==> config.mk <==
export PLATFORM = asap7
export DESIGN_NAME = tdm_demux
export DESIGN_NICKNAME = d
export VERILOG_FILES = /design/src/rtl/tdm_demux_pkg.sv /design/src/rtl/tdm_slot_counter.sv /design/src/rtl/tdm_demux.sv
export SDC_FILE = /design/constraint.sdc
export NUM_CORES = 1
export LEC_CHECK = 0
export ABC_CLOCK_PERIOD_IN_PS = 340
export BUFFER_PORTS_ARGS = -buffer_cell BUFx2_ASAP7_75t_R
export CAP_MARGIN = 10
export CORE_ASPECT_RATIO = 1.1
export CORE_UTILIZATION = 29
export CORNER = WC
export DETAILED_ROUTE_END_ITERATION = 8
export GPL_TIMING_DRIVEN = 0
export PLACE_DENSITY_LB_ADDON = 0.12
export SLEW_MARGIN = 15
export SYNTH_ARGS = -nofsm -noshare
export SYNTH_HDL_FRONTEND = slang
export SYNTH_SLANG_ARGS = --single-unit
==> constraint.sdc <==
# times in ps, capacitances in fF
create_clock -name sys_clk -period 340 [get_ports sys_clk]
set_clock_uncertainty 20 [all_clocks]
set_input_delay 34 -clock sys_clk [delete_from_list [all_inputs] [get_ports sys_clk]]
set_output_delay 34 -clock sys_clk [all_outputs]
set_load 1 [all_outputs]
==> src/rtl/tdm_demux_pkg.sv <==
// tdm_demux_pkg: shared types and sizing for the TDM demultiplexer.
// DEMUX_PARITY_EN adds one parity slot to every frame.
package tdm_demux_pkg;
    typedef enum logic {HUNT, LOCKED} state_e;
    localparam int DEF_LANES = 4;
    localparam int DEF_WIDTH = 1;
`ifdef DEMUX_PARITY_EN
    localparam int PARITY_SLOTS = 1;
`else
    localparam int PARITY_SLOTS = 0;
`endif
    function automatic int slot_count(int lanes);
        return lanes + PARITY_SLOTS;
    endfunction
    function automatic int slot_width(int lanes);
        return $clog2(lanes + 1);
    endfunction
endpackage

==> src/rtl/tdm_slot_counter.sv <==
// tdm_slot_counter: wrap-around slot index with load-zero/load-one/increment
// controls and a terminal-slot flag.
module tdm_slot_counter #(
    parameter int NSLOT = 4,
    parameter int SW    = 3
) (
    input  logic          clk_i,
    input  logic          rst_i,
    input  logic          ld_zero_i,
    input  logic          ld_one_i,
    input  logic          inc_i,
    output logic [SW-1:0] slot_o,
    output logic          last_o
);
    logic [SW-1:0] slot_q, slot_d;

    assign last_o = slot_q == SW'(NSLOT - 1);
    assign slot_o = slot_q;

    always_comb begin
        slot_d = ld_zero_i ? '0 :
                 ld_one_i  ? SW'(1) :
                 inc_i     ? (last_o ? '0 : slot_q + SW'(1)) : slot_q;
    end

    always_ff @(posedge clk_i) begin
        if (rst_i) slot_q <= '0;
        else       slot_q <= slot_d;
    end
endmodule

==> src/rtl/tdm_demux.sv <==
// tdm_demux: serial TDM slot stream to parallel lanes with frame alignment.
// Optional DEMUX_PARITY_EN: trailing parity slot checked before dout updates.
module tdm_demux
    import tdm_demux_pkg::*;
#(
    parameter int LANES = DEF_LANES,
    parameter int WIDTH = DEF_WIDTH
) (
    input  logic                       sys_clk,
    input  logic                       sys_rst,
    input  logic [WIDTH-1:0]           din,
    input  logic                       din_vld,
    input  logic                       frame_sync,
    output logic [LANES*WIDTH-1:0]     dout,
    output logic                       dout_vld,
    output logic                       locked,
    output logic [$clog2(LANES+1)-1:0] slot,
    output logic                       sync_err,
    output logic                       par_err
);
    localparam int NSLOT = slot_count(LANES);
    localparam int SW    = slot_width(LANES);

    state_e                 state_q, state_d;
    logic [LANES*WIDTH-1:0] stg_q, stg_d, dout_q, dout_d, frame, start;
    logic                   vld_q, vld_d, serr_q, serr_d, perr_q, perr_d;
    logic                   ld_zero, ld_one, inc, last;
    logic [SW-1:0]          slot_q;

    tdm_slot_counter #(.NSLOT(NSLOT), .SW(SW)) u_cnt (
        .clk_i     (sys_clk),
        .rst_i     (sys_rst),
        .ld_zero_i (ld_zero),
        .ld_one_i  (ld_one),
        .inc_i     (inc),
        .slot_o    (slot_q),
        .last_o    (last)
    );

    // staging with the incoming sample merged at the current slot
    always_comb begin
        frame = stg_q;
        for (int k = 0; k < LANES; k++)
            if (SW'(k) == slot_q) frame[k*WIDTH +: WIDTH] = din;
    end

    assign start = {stg_q[LANES*WIDTH-1:WIDTH], din};

`ifdef DEMUX_PARITY_EN
    logic [WIDTH-1:0] par;
    always_comb begin
        par = '0;
        for (int k = 0; k < LANES; k++) par = par ^ stg_q[k*WIDTH +: WIDTH];
    end
`endif

    always_comb begin
        state_d = state_q;
        stg_d   = stg_q;
        dout_d  = dout_q;
        vld_d   = 1'b0;
        serr_d  = 1'b0;
        perr_d  = 1'b0;
        ld_zero = 1'b0;
        ld_one  = 1'b0;
        inc     = 1'b0;
        if (din_vld) begin
            if (frame_sync) begin
                stg_d   = start;
                ld_one  = 1'b1;
                serr_d  = state_q == LOCKED && slot_q != '0;
                state_d = LOCKED;
            end else if (state_q == LOCKED && slot_q == '0) begin
                serr_d  = 1'b1;
                ld_zero = 1'b1;
                state_d = HUNT;
            end else if (state_q == LOCKED) begin
                stg_d = frame;
                inc   = 1'b1;
                if (last) begin
`ifdef DEMUX_PARITY_EN
                    vld_d  = par == din;
                    perr_d = par != din;
                    dout_d = par == din ? stg_q : dout_q;
`else
                    vld_d  = 1'b1;
                    dout_d = frame;
`endif
                end
            end
        end
    end

    always_ff @(posedge sys_clk) begin
        if (sys_rst) begin
            state_q <= HUNT;
            stg_q   <= '0;
            dout_q  <= '0;
            vld_q   <= 1'b0;
            serr_q  <= 1'b0;
            perr_q  <= 1'b0;
        end else begin
            state_q <= state_d;
            stg_q   <= stg_d;
            dout_q  <= dout_d;
            vld_q   <= vld_d;
            serr_q  <= serr_d;
            perr_q  <= perr_d;
        end
    end

    assign dout     = dout_q;
    assign dout_vld = vld_q;
    assign locked   = state_q == LOCKED;
    assign slot     = slot_q;
    assign sync_err = serr_q;
    assign par_err  = perr_q;
endmodule

==> key figures, run 1 <==
Yosys
  • Prevailing post-synth register cell: DFFHQNx1
  • Ys async rst share: 0%
  • Dominant cell type by area after synthesis: DFFHQNx1
  • Synth unique cells: 25
  • Sequential fraction of the synthesis area: 38.3%
  • Syn Std Cell Area: 9.90 um2
  • Top cells by area, synth: DFFHQNx1 38%, INVx1 6.2%, NAND2x1 6.2%
  • Synth warnings: 1
  • Top cell type's share of synthesized area: 38.3%
  • #FFs+latches synth: 13
  • Syn avg cell area: 0.121 um2
  • Synth Net Count: 87
  • Gate Count Post-Synth: 82

Clock tree
  • Clock Latency Late Sink: 61 ps
  • Clock tree sinks: 13
  • Clock-pin slew on the worst setup and hold paths: 38 ps
  • TritonCTS clock tree: done
  • H-tree Lvls: 1
  • Num CTS Buffers: 3
  • Max Root-Sink Buffers: 2
  • CTS Root Cell: BUFx2

Layout
  • Design area: 13.7 um2
  • Most frequent cells in the layout: 28 x BUFx2, 14 x INVx1, 13 x DFFHQNx1, 7 x NAND2x1, 6 x OA21x2
  • Nets@finish: 118
  • Final Util: 41.8%
  • Share of layout cells above drive strength 1: 53.6%
  • Antenna fix cells: 0
  • Area delta synth->final: 38.3%
  • Most common cell after layout, fill and taps aside: BUFx2

Power
  • Max rail drop VDD: 2.06 mV
  • Tot Pwr: 68.2 uW
  • Total power per unit cell area: 4980 mW/mm2
  • Lkg Pwr: 189 nW

Floorplan
  • Die X: 7.57 um
  • Initial Util: 30.3%
  • Core Area: 32.7 um2
  • I/O pins: 16
  • Die area: 61.5 um2
  • Core Rows: 22
  • Die Ht: 8.13 um

Critical path
  • Worst path required time: 364 ps
  • CP Capture Type: register
  • Crit-path max FO: 4
  • Critical path type: reg2reg
  • CP Data Arrival Time: 367 ps
  • Startpoint types: register

Timing
  • Fmax: 2920 MHz
  • Crit path time final: 343 ps
  • Slew headroom: 65.9%
  • Period utilisation layout: 101%
  • WHS: 7.48 ps
  • Setup ws final: -2.86 ps
  • Final hold vios: 0
  • Pins Over Slew Limit: 0
  • Final setup viols: 1
  • Setup Total Neg Slack: -2.86 ps
  • RSZ-0062 raised after global routing: yes
  • Slew at the pin closest to its max-slew limit: 109 ps

Detailed routing
  • Wire length on M2: 69 um
  • WL/cell: 1.17 um
  • M4 wire len: 19 um
  • First-iteration detailed-routing DRC count: 14
  • Final Routed Wirelength: 182 um
  • Vias: 758
  • Vias/cell: 4.86
  • 1st-pass router iterations: 3
  • Antenna-violating nets left: 0
  • DR WL M3: 84 um
  • Highest Signal Layer: M5
  • Residual DRC count: 0

Global route
  • First-pass GRT wire length: 298 um
  • Largest net degree at the start of global routing: 11
  • GRT Total Usage: 3.85%
  • Number of global-route vias before repair: 711
  • Grt ovf: 0

Status
  • Run status: complete, but fails checks
  • Violations in the final reports: setup timing

Min path
  • Hold WC Path Type: in2reg

Placed design
  • GPL Wtd Cong: 0.461
  • Post-DP HPWL: 130 um
  • Post-DP Area: 12.1 um2
  • Number of port buffers: 12

Flow run
  • MaxCap Viol Count: 0
==> cells by family (layout without fill, tap and decap cells) <==
family,count (synthesis),after routing,share of synthesized area (%)
buffers and inverters,23,53,14.0
flip-flops,13,13,38.3
XOR/XNOR,2,2,3.24
AO/OA/AOI/OAI,18,18,20.5
AND/OR/NAND/NOR,25,25,23.6
other,1,1,0.442
==> power breakdown <==
group / total (mW) / switching, mW / internal (mW)
registers: 0.0371 / 0.000738 / 0.0363
clock network: 0.0208 / 0.0115 / 0.00928
logic: 0.0103 / 0.00481 / 0.00538
==> cell usage after synthesis (3+ instances only) <==
library cell	n
OA211x2	4
OR3x1	3
INVx2	3
NAND2x1	7
NOR2x1	3
AND3x1	3
AOI21x1	3
DFFHQNx1	13
INVx1	14
AO21x1	3
OA21x2	6
BUFx2	3
==> metal layers <==
metal | vias to the layer above | track usage [%]
M6 | 0 | 0
M1 | 322 | -
M4 | 10 | 2.20
M3 | 40 | 7.27
M7 | - | 0
M5 | 0 | 1.95
M2 | 386 | 7.52
==> state kept, by name (all words and copies together), names as in the netlist <==
| name | count |
|---|---|
| locked | 1 |
| dout | 4 |
| dout_vld | 1 |
| u_cnt.slot_o | 3 |
| stg_q | 3 |
| sync_err | 1 |
==> what timing repair did <==
| item | in CTS | in global routing |
|---|---|---|
| setup buffers | 6 | 4 |
| gates resized for setup | 2 | 1 |
| pin swaps | 1 | 6 |
| setup endpoints to repair | 6 | 5 |
| hold buffers | 4 | 0 |
| hold endpoints to repair | 4 | 0 |
==> stage by stage <==
step	worst slack [ps]	instances
4_1_cts	-4.76	152
3_5_place_dp	-15.5	138
5_1_grt	-12.3	156
2_1_floorplan	-5.55	82
6_report	-2.86	156
3_3_place_gp	-17.7	138
==> final cells by class <==
| class | count | area [um2] |
|---|---|---|
| Inverter | 17 | 0.787 |
| Tap cell | 44 | 1.28 |
| Sequential cell | 13 | 3.79 |
| Timing Repair Buffer | 26 | 2.01 |
| Tie cell | 1 | 0.0437 |
| Multi-Input combinational cell | 45 | 4.87 |
| Fill cell | 182 | 19.0 |
| Buffer | 6 | 0.612 |
| Clock buffer | 4 | 0.292 |
==> critical path, cell delays in order, from the launching register on <==
cell	delay [ps]
DFFHQNx1	109
AND3x2	47
OR4x2	67
NAND2x1	18
OA211x2	40
BUFx3	25
==> final timing paths <==
kind | from | endpoint | slack [ps] | depth (start not counted)
worst min register to register | stg_q[0]$_SDFFE_PP0P_ | dout[0]$_SDFFE_PP0P_ | 57 | 1
worst max register to register | u_cnt.slot_o[2]$_SDFFE_PP0P_ | stg_q[2]$_SDFFE_PP0P_ | -3 | 5
worst min-delay path | sys_rst | sync_err$_SDFF_PP0_ | 7 | 4
worst max-delay path | u_cnt.slot_o[2]$_SDFFE_PP0P_ | stg_q[2]$_SDFFE_PP0P_ | -3 | 5
No activity file was read; power rests on OpenSTA's default activity.
==> inputs of run 2 (changes only) <==
MAX_ROUTING_LAYER = M5   (was not set)
==> key figures, run 2 (synthesized netlist as in run 1, its figures left out) <==
Critical path
  • Critical Path Source: u_cnt.slot_o[2]$_SDFFE_PP0P_
  • Worst Setup EP: stg_q[2]$_SDFFE_PP0P_
  • CP Data Arrival Time: 367 ps
  • Worst reg2reg path startpoint: u_cnt.slot_o[2]$_SDFFE_PP0P_
  • Worst path required time: 364 ps
  • Worst path cell trace: AND3x2 -> OR4x2 -> NAND2x1 -> OA211x2 -> BUFx3
  • Critical path type: reg2reg
  • Startpoint types: register
  • Crit-path max FO: 4
  • Reg-to-Reg End: stg_q[2]$_SDFFE_PP0P_
  • Worst Reg-to-Reg Cells: 5
  • Worst path max stage delay: 109 ps
  • CP bufs+invs: 1
  • WP depth: 5
  • Worst path slowest cell: DFFHQNx1
  • R2r setup slk: -3 ps
  • CP Capture Type: register
  • Top delay family on crit path: simple AND/OR/NAND/NOR gates

Global route
  • GRT busiest layer: M2
  • M2 Resource Use GR: 8.00%
  • GRT Total Usage: 5.00%
  • Grt ovf: 0
  • Number of global-route vias before repair: 708
  • Largest net degree at the start of global routing: 11
  • M3 usage: 7.37%
  • First-pass GRT wire length: 298 um
  • GR Layer Usage M4: 1.67%

Floorplan
  • Die X: 7.57 um
  • Core Area: 32.7 um2
  • Die Ht: 8.13 um
  • Core Rows: 22
  • Die area: 61.5 um2
  • Initial Util: 30.3%
  • I/O pins: 16

Detailed routing
  • Vias: 748
  • Residual DRC count: 0
  • Antenna-violating nets left: 0
  • Vias/cell: 4.79
  • First-iteration detailed-routing DRC count: 15
  • Final Routed Wirelength: 180 um
  • WL/cell: 1.15 um
  • M4 wire len: 14 um
  • Wire length on M2: 72 um
  • 1st-pass router iterations: 2
  • DR WL M3: 84 um

Min path
  • Hold Crit Depth: 4
  • Hold WC Path Type: in2reg

Timing
  • Fmax: 2920 MHz
  • Final setup viols: 1
  • Slew at the pin closest to its max-slew limit: 108 ps
  • Final hold vios: 0
  • WHS: 7.46 ps
  • RSZ-0062 raised after global routing: yes
  • Crit path time final: 343 ps
  • Period utilisation layout: 101%
  • Setup ws final: -3.00 ps
  • Pins Over Slew Limit: 0
  • Slew headroom: 66.3%

Clock tree
  • Clock Latency Late Sink: 61 ps
  • Clock tree sinks: 13
  • TritonCTS clock tree: done
  • Num CTS Buffers: 3
  • Max Root-Sink Buffers: 2
  • H-tree Lvls: 1
  • CTS Root Cell: BUFx2
  • Clock-pin slew on the worst setup and hold paths: 38 ps

Placed design
  • Number of port buffers: 12
  • GPL Wtd Cong: 0.502
  • Inst Count DP: 138
  • Post-DP HPWL: 130 um

Layout
  • Max FFs per register: 4
  • Antenna fix cells: 0
  • Most frequent cells in the layout: 28 x BUFx2, 14 x INVx1, 13 x DFFHQNx1, 7 x NAND2x1, 6 x OA21x2
  • Post-route insts no fill: 156
  • Most common cell after layout, fill and taps aside: BUFx2
  • Area delta synth->final: 38.3%
  • Nets@finish: 118
  • Share of layout cells above drive strength 1: 53.6%

Status
  • Violations in the final reports: setup timing
  • Run status: complete, but fails checks

Power
  • Total power per unit cell area: 4980 mW/mm2
  • Max rail drop VDD: 2.06 mV
  • Lkg Pwr: 189 nW

Flow run
  • MaxCap Viol Count: 0
run 2: cell counts in the layout (fill, tap and decap cells not counted):
No cell type changed its count.
run 2: repair_timing:
item | in CTS | in global routing
hold buffers | 4 | 0
setup buffers | 6 | 4
resized for setup | 2 | 1
pin swaps | 1 | 6
endpoints found under the setup margin | 6 | 5
endpoints found under the hold margin | 4 | 0
run 2: where the power goes:
group / switching (mW) / leakage [nW] / internal (mW)
Combinational: 0.00479 / 151 / 0.00538
Clock: 0.0115 / 3.77 / 0.00928
Sequential: 0.000736 / 33.4 / 0.0363
run 2: how the worst min path moves through the flow:
stage,from,to
after detailed placement,sys_rst,dout[3]$_SDFFE_PP0P_
after floorplan,din,dout[3]$_SDFFE_PP0P_
after CTS,sys_rst,sync_err$_SDFF_PP0_
after global routing,sys_rst,sync_err$_SDFF_PP0_
after global placement,sys_rst,dout[3]$_SDFFE_PP0P_
final,sys_rst,sync_err$_SDFF_PP0_
run 2: layout make-up:
| type | count | area [um2] |
|---|---|---|
| Tap cell | 44 | 1.28 |
| Inverter | 17 | 0.787 |
| Buffer | 6 | 0.612 |
| Clock buffer | 4 | 0.292 |
| Sequential cell | 13 | 3.79 |
| Timing Repair Buffer | 26 | 2.01 |
| Tie cell | 1 | 0.0437 |
| Fill cell | 182 | 19.0 |
| Multi-Input combinational cell | 45 | 4.87 |
run 2: layer usage:
layer | part of all wire, % | vias up
M3 | 47 | 37
M4 | 7.8 | 10
M1 | - | 322
M2 | 40 | 379
M6 | 0 | 0
M5 | 4.4 | 0
M7 | 0 | -
run 2: worst register-to-register path, stage delays in order, from the launching register on:
cell and delay, ps:
DFFHQNx1 109, AND3x2 47, OR4x2 68, NAND2x1 18, OA211x2 40, BUFx3 25
run 2: per-stage QoR:
stage / setup WS, ps / total power [mW] / TNS, ps / util (%) / instance area [um2]
2_1_floorplan: -5.55 / 0.0449 / -9.14 / - / 9.90
3_3_place_gp: -17.7 / 0.0467 / -77.1 / 36.9 / 12.1
3_5_place_dp: -15.5 / 0.0467 / -71.3 / 36.9 / 12.1
4_1_cts: -4.78 / 0.0688 / -8.61 / 40.9 / 13.4
5_1_grt: -12.3 / 0.0706 / -19.7 / 41.8 / 13.7
6_report: -3.00 / 0.0682 / -3.00 / 41.8 / 13.7
==> inputs of run 3 (changes only) <==
ABC_CLOCK_PERIOD_IN_PS = 360   (was 340)
CAP_MARGIN = 20   (was 10)
clock period = 360 ps   (was 340 ps; I/O delays follow)
==> key figures, run 3 (synthesized netlist as in run 1, its figures left out) <==
Status
  • Run status: finished, final reports clean

Floorplan
  • Core Rows: 22
  • Core Area: 32.7 um2
  • I/O pins: 16
  • Initial Util: 30.3%
  • Die area: 61.5 um2
  • Die Ht: 8.13 um
  • Die X: 7.57 um

Global route
  • Number of global-route vias before repair: 715
  • Grt ovf: 0
  • GRT Total Usage: 4.95%
  • Largest net degree at the start of global routing: 11
  • First-pass GRT wire length: 298 um

Timing
  • Fmax: 2790 MHz
  • RSZ-0062 raised after global routing: yes
  • Final hold vios: 0
  • Setup Total Neg Slack: 0 ps
  • WHS: 7.48 ps
  • Period utilisation layout: 99.6%
  • Slew headroom: 67.2%
  • Setup ws final: 1.35 ps
  • Crit path time final: 359 ps
  • Slew at the pin closest to its max-slew limit: 105 ps
  • Pins Over Slew Limit: 0
  • Final setup viols: 0

Layout
  • Design area: 13.3 um2
  • Register area: 3.79 um2
  • Nets@finish: 113
  • Antenna fix cells: 0
  • Post-route insts no fill: 151
  • Area of the multi-input gates: 4.87 um2
  • Fill cell count: 182
  • Max FFs per register: 4
  • Area delta synth->final: 34.3%
  • Most frequent cells in the layout: 25 x BUFx2, 14 x INVx1, 13 x DFFHQNx1, 7 x NAND2x1, 6 x OA21x2
  • Final Util: 40.6%
  • Most common cell after layout, fill and taps aside: BUFx2
  • Share of layout cells above drive strength 1: 51.4%

Critical path
  • Crit-path max FO: 5
  • Critical Path Source: u_cnt.slot_o[2]$_SDFFE_PP0P_
  • Worst Setup EP: stg_q[1]$_SDFFE_PP0P_
  • Reg-to-Reg End: stg_q[1]$_SDFFE_PP0P_
  • Critical path type: reg2reg
  • Worst path slowest cell: DFFHQNx1
  • Startpoint types: register
  • CP Data Arrival Time: 403 ps
  • Worst Reg-to-Reg Cells: 5
  • R2r setup slk: 1 ps
  • Worst path required time: 404 ps
  • Worst path cell trace: BUFx3 -> NAND2x1 -> OR5x2 -> AND2x2 -> OA21x2
  • Worst reg2reg path startpoint: u_cnt.slot_o[2]$_SDFFE_PP0P_
  • CP Capture Type: register
  • Worst path max stage delay: 113 ps

Detailed routing
  • Final Routed Wirelength: 177 um
  • M4 wire len: 9 um
  • WL/cell: 1.17 um
  • Vias/cell: 4.79
  • Residual DRC count: 0
  • 1st-pass router iterations: 2
  • Wire length on M2: 75 um
  • Vias: 724
  • First-iteration detailed-routing DRC count: 4
  • DR WL M3: 83 um
  • Antenna-violating nets left: 0
  • Highest Signal Layer: M5

Placed design
  • Inst Count DP: 138
  • Dpl ws: -2.90 ps
  • GPL Wtd Cong: 0.534
  • Post-DP HPWL: 129 um
  • Number of port buffers: 12
  • Post-DP Area: 12.1 um2

Power
  • Max rail drop VDD: 2.63 mV
  • Switching Power: 15.9 uW
  • Clk pwr share: 30.5%
  • Lkg Pwr: 179 nW
  • Tot Pwr: 64.0 uW
  • Sw frac: 24.8%
  • Total power per unit cell area: 4810 mW/mm2
  • Sequential share of power: 55.0%
  • Internal Power: 47.9 uW
  • Comb pwr share: 14.5%

Min path
  • Hold WC Path Type: in2reg
  • Min-delay src: sys_rst

Clock tree
  • Num CTS Buffers: 3
  • Clock-pin slew on the worst setup and hold paths: 38 ps
  • CTS Root Cell: BUFx2
  • Max Root-Sink Buffers: 2
  • TritonCTS clock tree: done
  • Clock Latency Late Sink: 61 ps
  • Clock tree sinks: 13
  • H-tree Lvls: 1

Flow run
  • MaxCap Viol Count: 0
-- run 3: changes by cell type in the layout (fill, tap and decap cells not counted) --
cell / before / now
BUFx3: 5 / 3
BUFx2: 28 / 25
-- run 3: worst min path at each step --
| stage | endpoint | depth (start not counted) | slack (ps) |
|---|---|---|---|
| 3_5_place_dp | locked$_SDFFE_PP0P_ | 2 | 40 |
| 3_3_place_gp | locked$_SDFFE_PP0P_ | 2 | 40 |
| 6_report | sync_err$_SDFF_PP0_ | 4 | 7 |
| 5_1_grt | sync_err$_SDFF_PP0_ | 4 | 7 |
| 4_1_cts | sync_err$_SDFF_PP0_ | 4 | 6 |
| 2_1_floorplan | dout[3]$_SDFFE_PP0P_ | 2 | 30 |
-- run 3: layout make-up --
class | count | area share, %
multi-input combinational | 45 | 36.6
sequential | 13 | 28.5
timing repair buffer | 21 | 12.3
tap | 44 | 9.65
inverter | 17 | 5.92
buffer | 6 | 4.50
clock buffer | 4 | 2.19
tie | 1 | 0.329
-- run 3: repair_timing --
item / 4_1_cts / 5_1_grt
hold buffers: 4 / 0
setup buffers: 2 / 3
gates resized for setup: 0 / 2
endpoints found under the hold margin: 4 / 0
pin swaps: 0 / 1
setup endpoints to repair: 2 / 4
-- run 3: power groups by stage --
stage                     registers (mW)  logic (mW)  clock network, mW
after global routing              0.0352     0.00973             0.0215
after CTS                         0.0352     0.00879             0.0201
after floorplan                   0.0365     0.00584                  0
final                             0.0352     0.00925             0.0195
after detailed placement          0.0367     0.00745                  0
after global placement            0.0367     0.00749                  0
-- run 3: critical path: cells and delay by family (launching register included) --
kind                   cells  cell delay (ps)
AND/OR/NAND/NOR            3              149
flip-flops                 1              113
buffers and inverters      1               44
AO/OA/AOI/OAI              1               35
-- run 3: metal layers --
layer | global-route usage, % | vias up
M1 | - | 312
M2 | 8.36 | 372
M3 | 7.07 | 27
M4 | 1.34 | 13
M5 | 1.95 | 0
M6 | - | 0
M7 | - | -
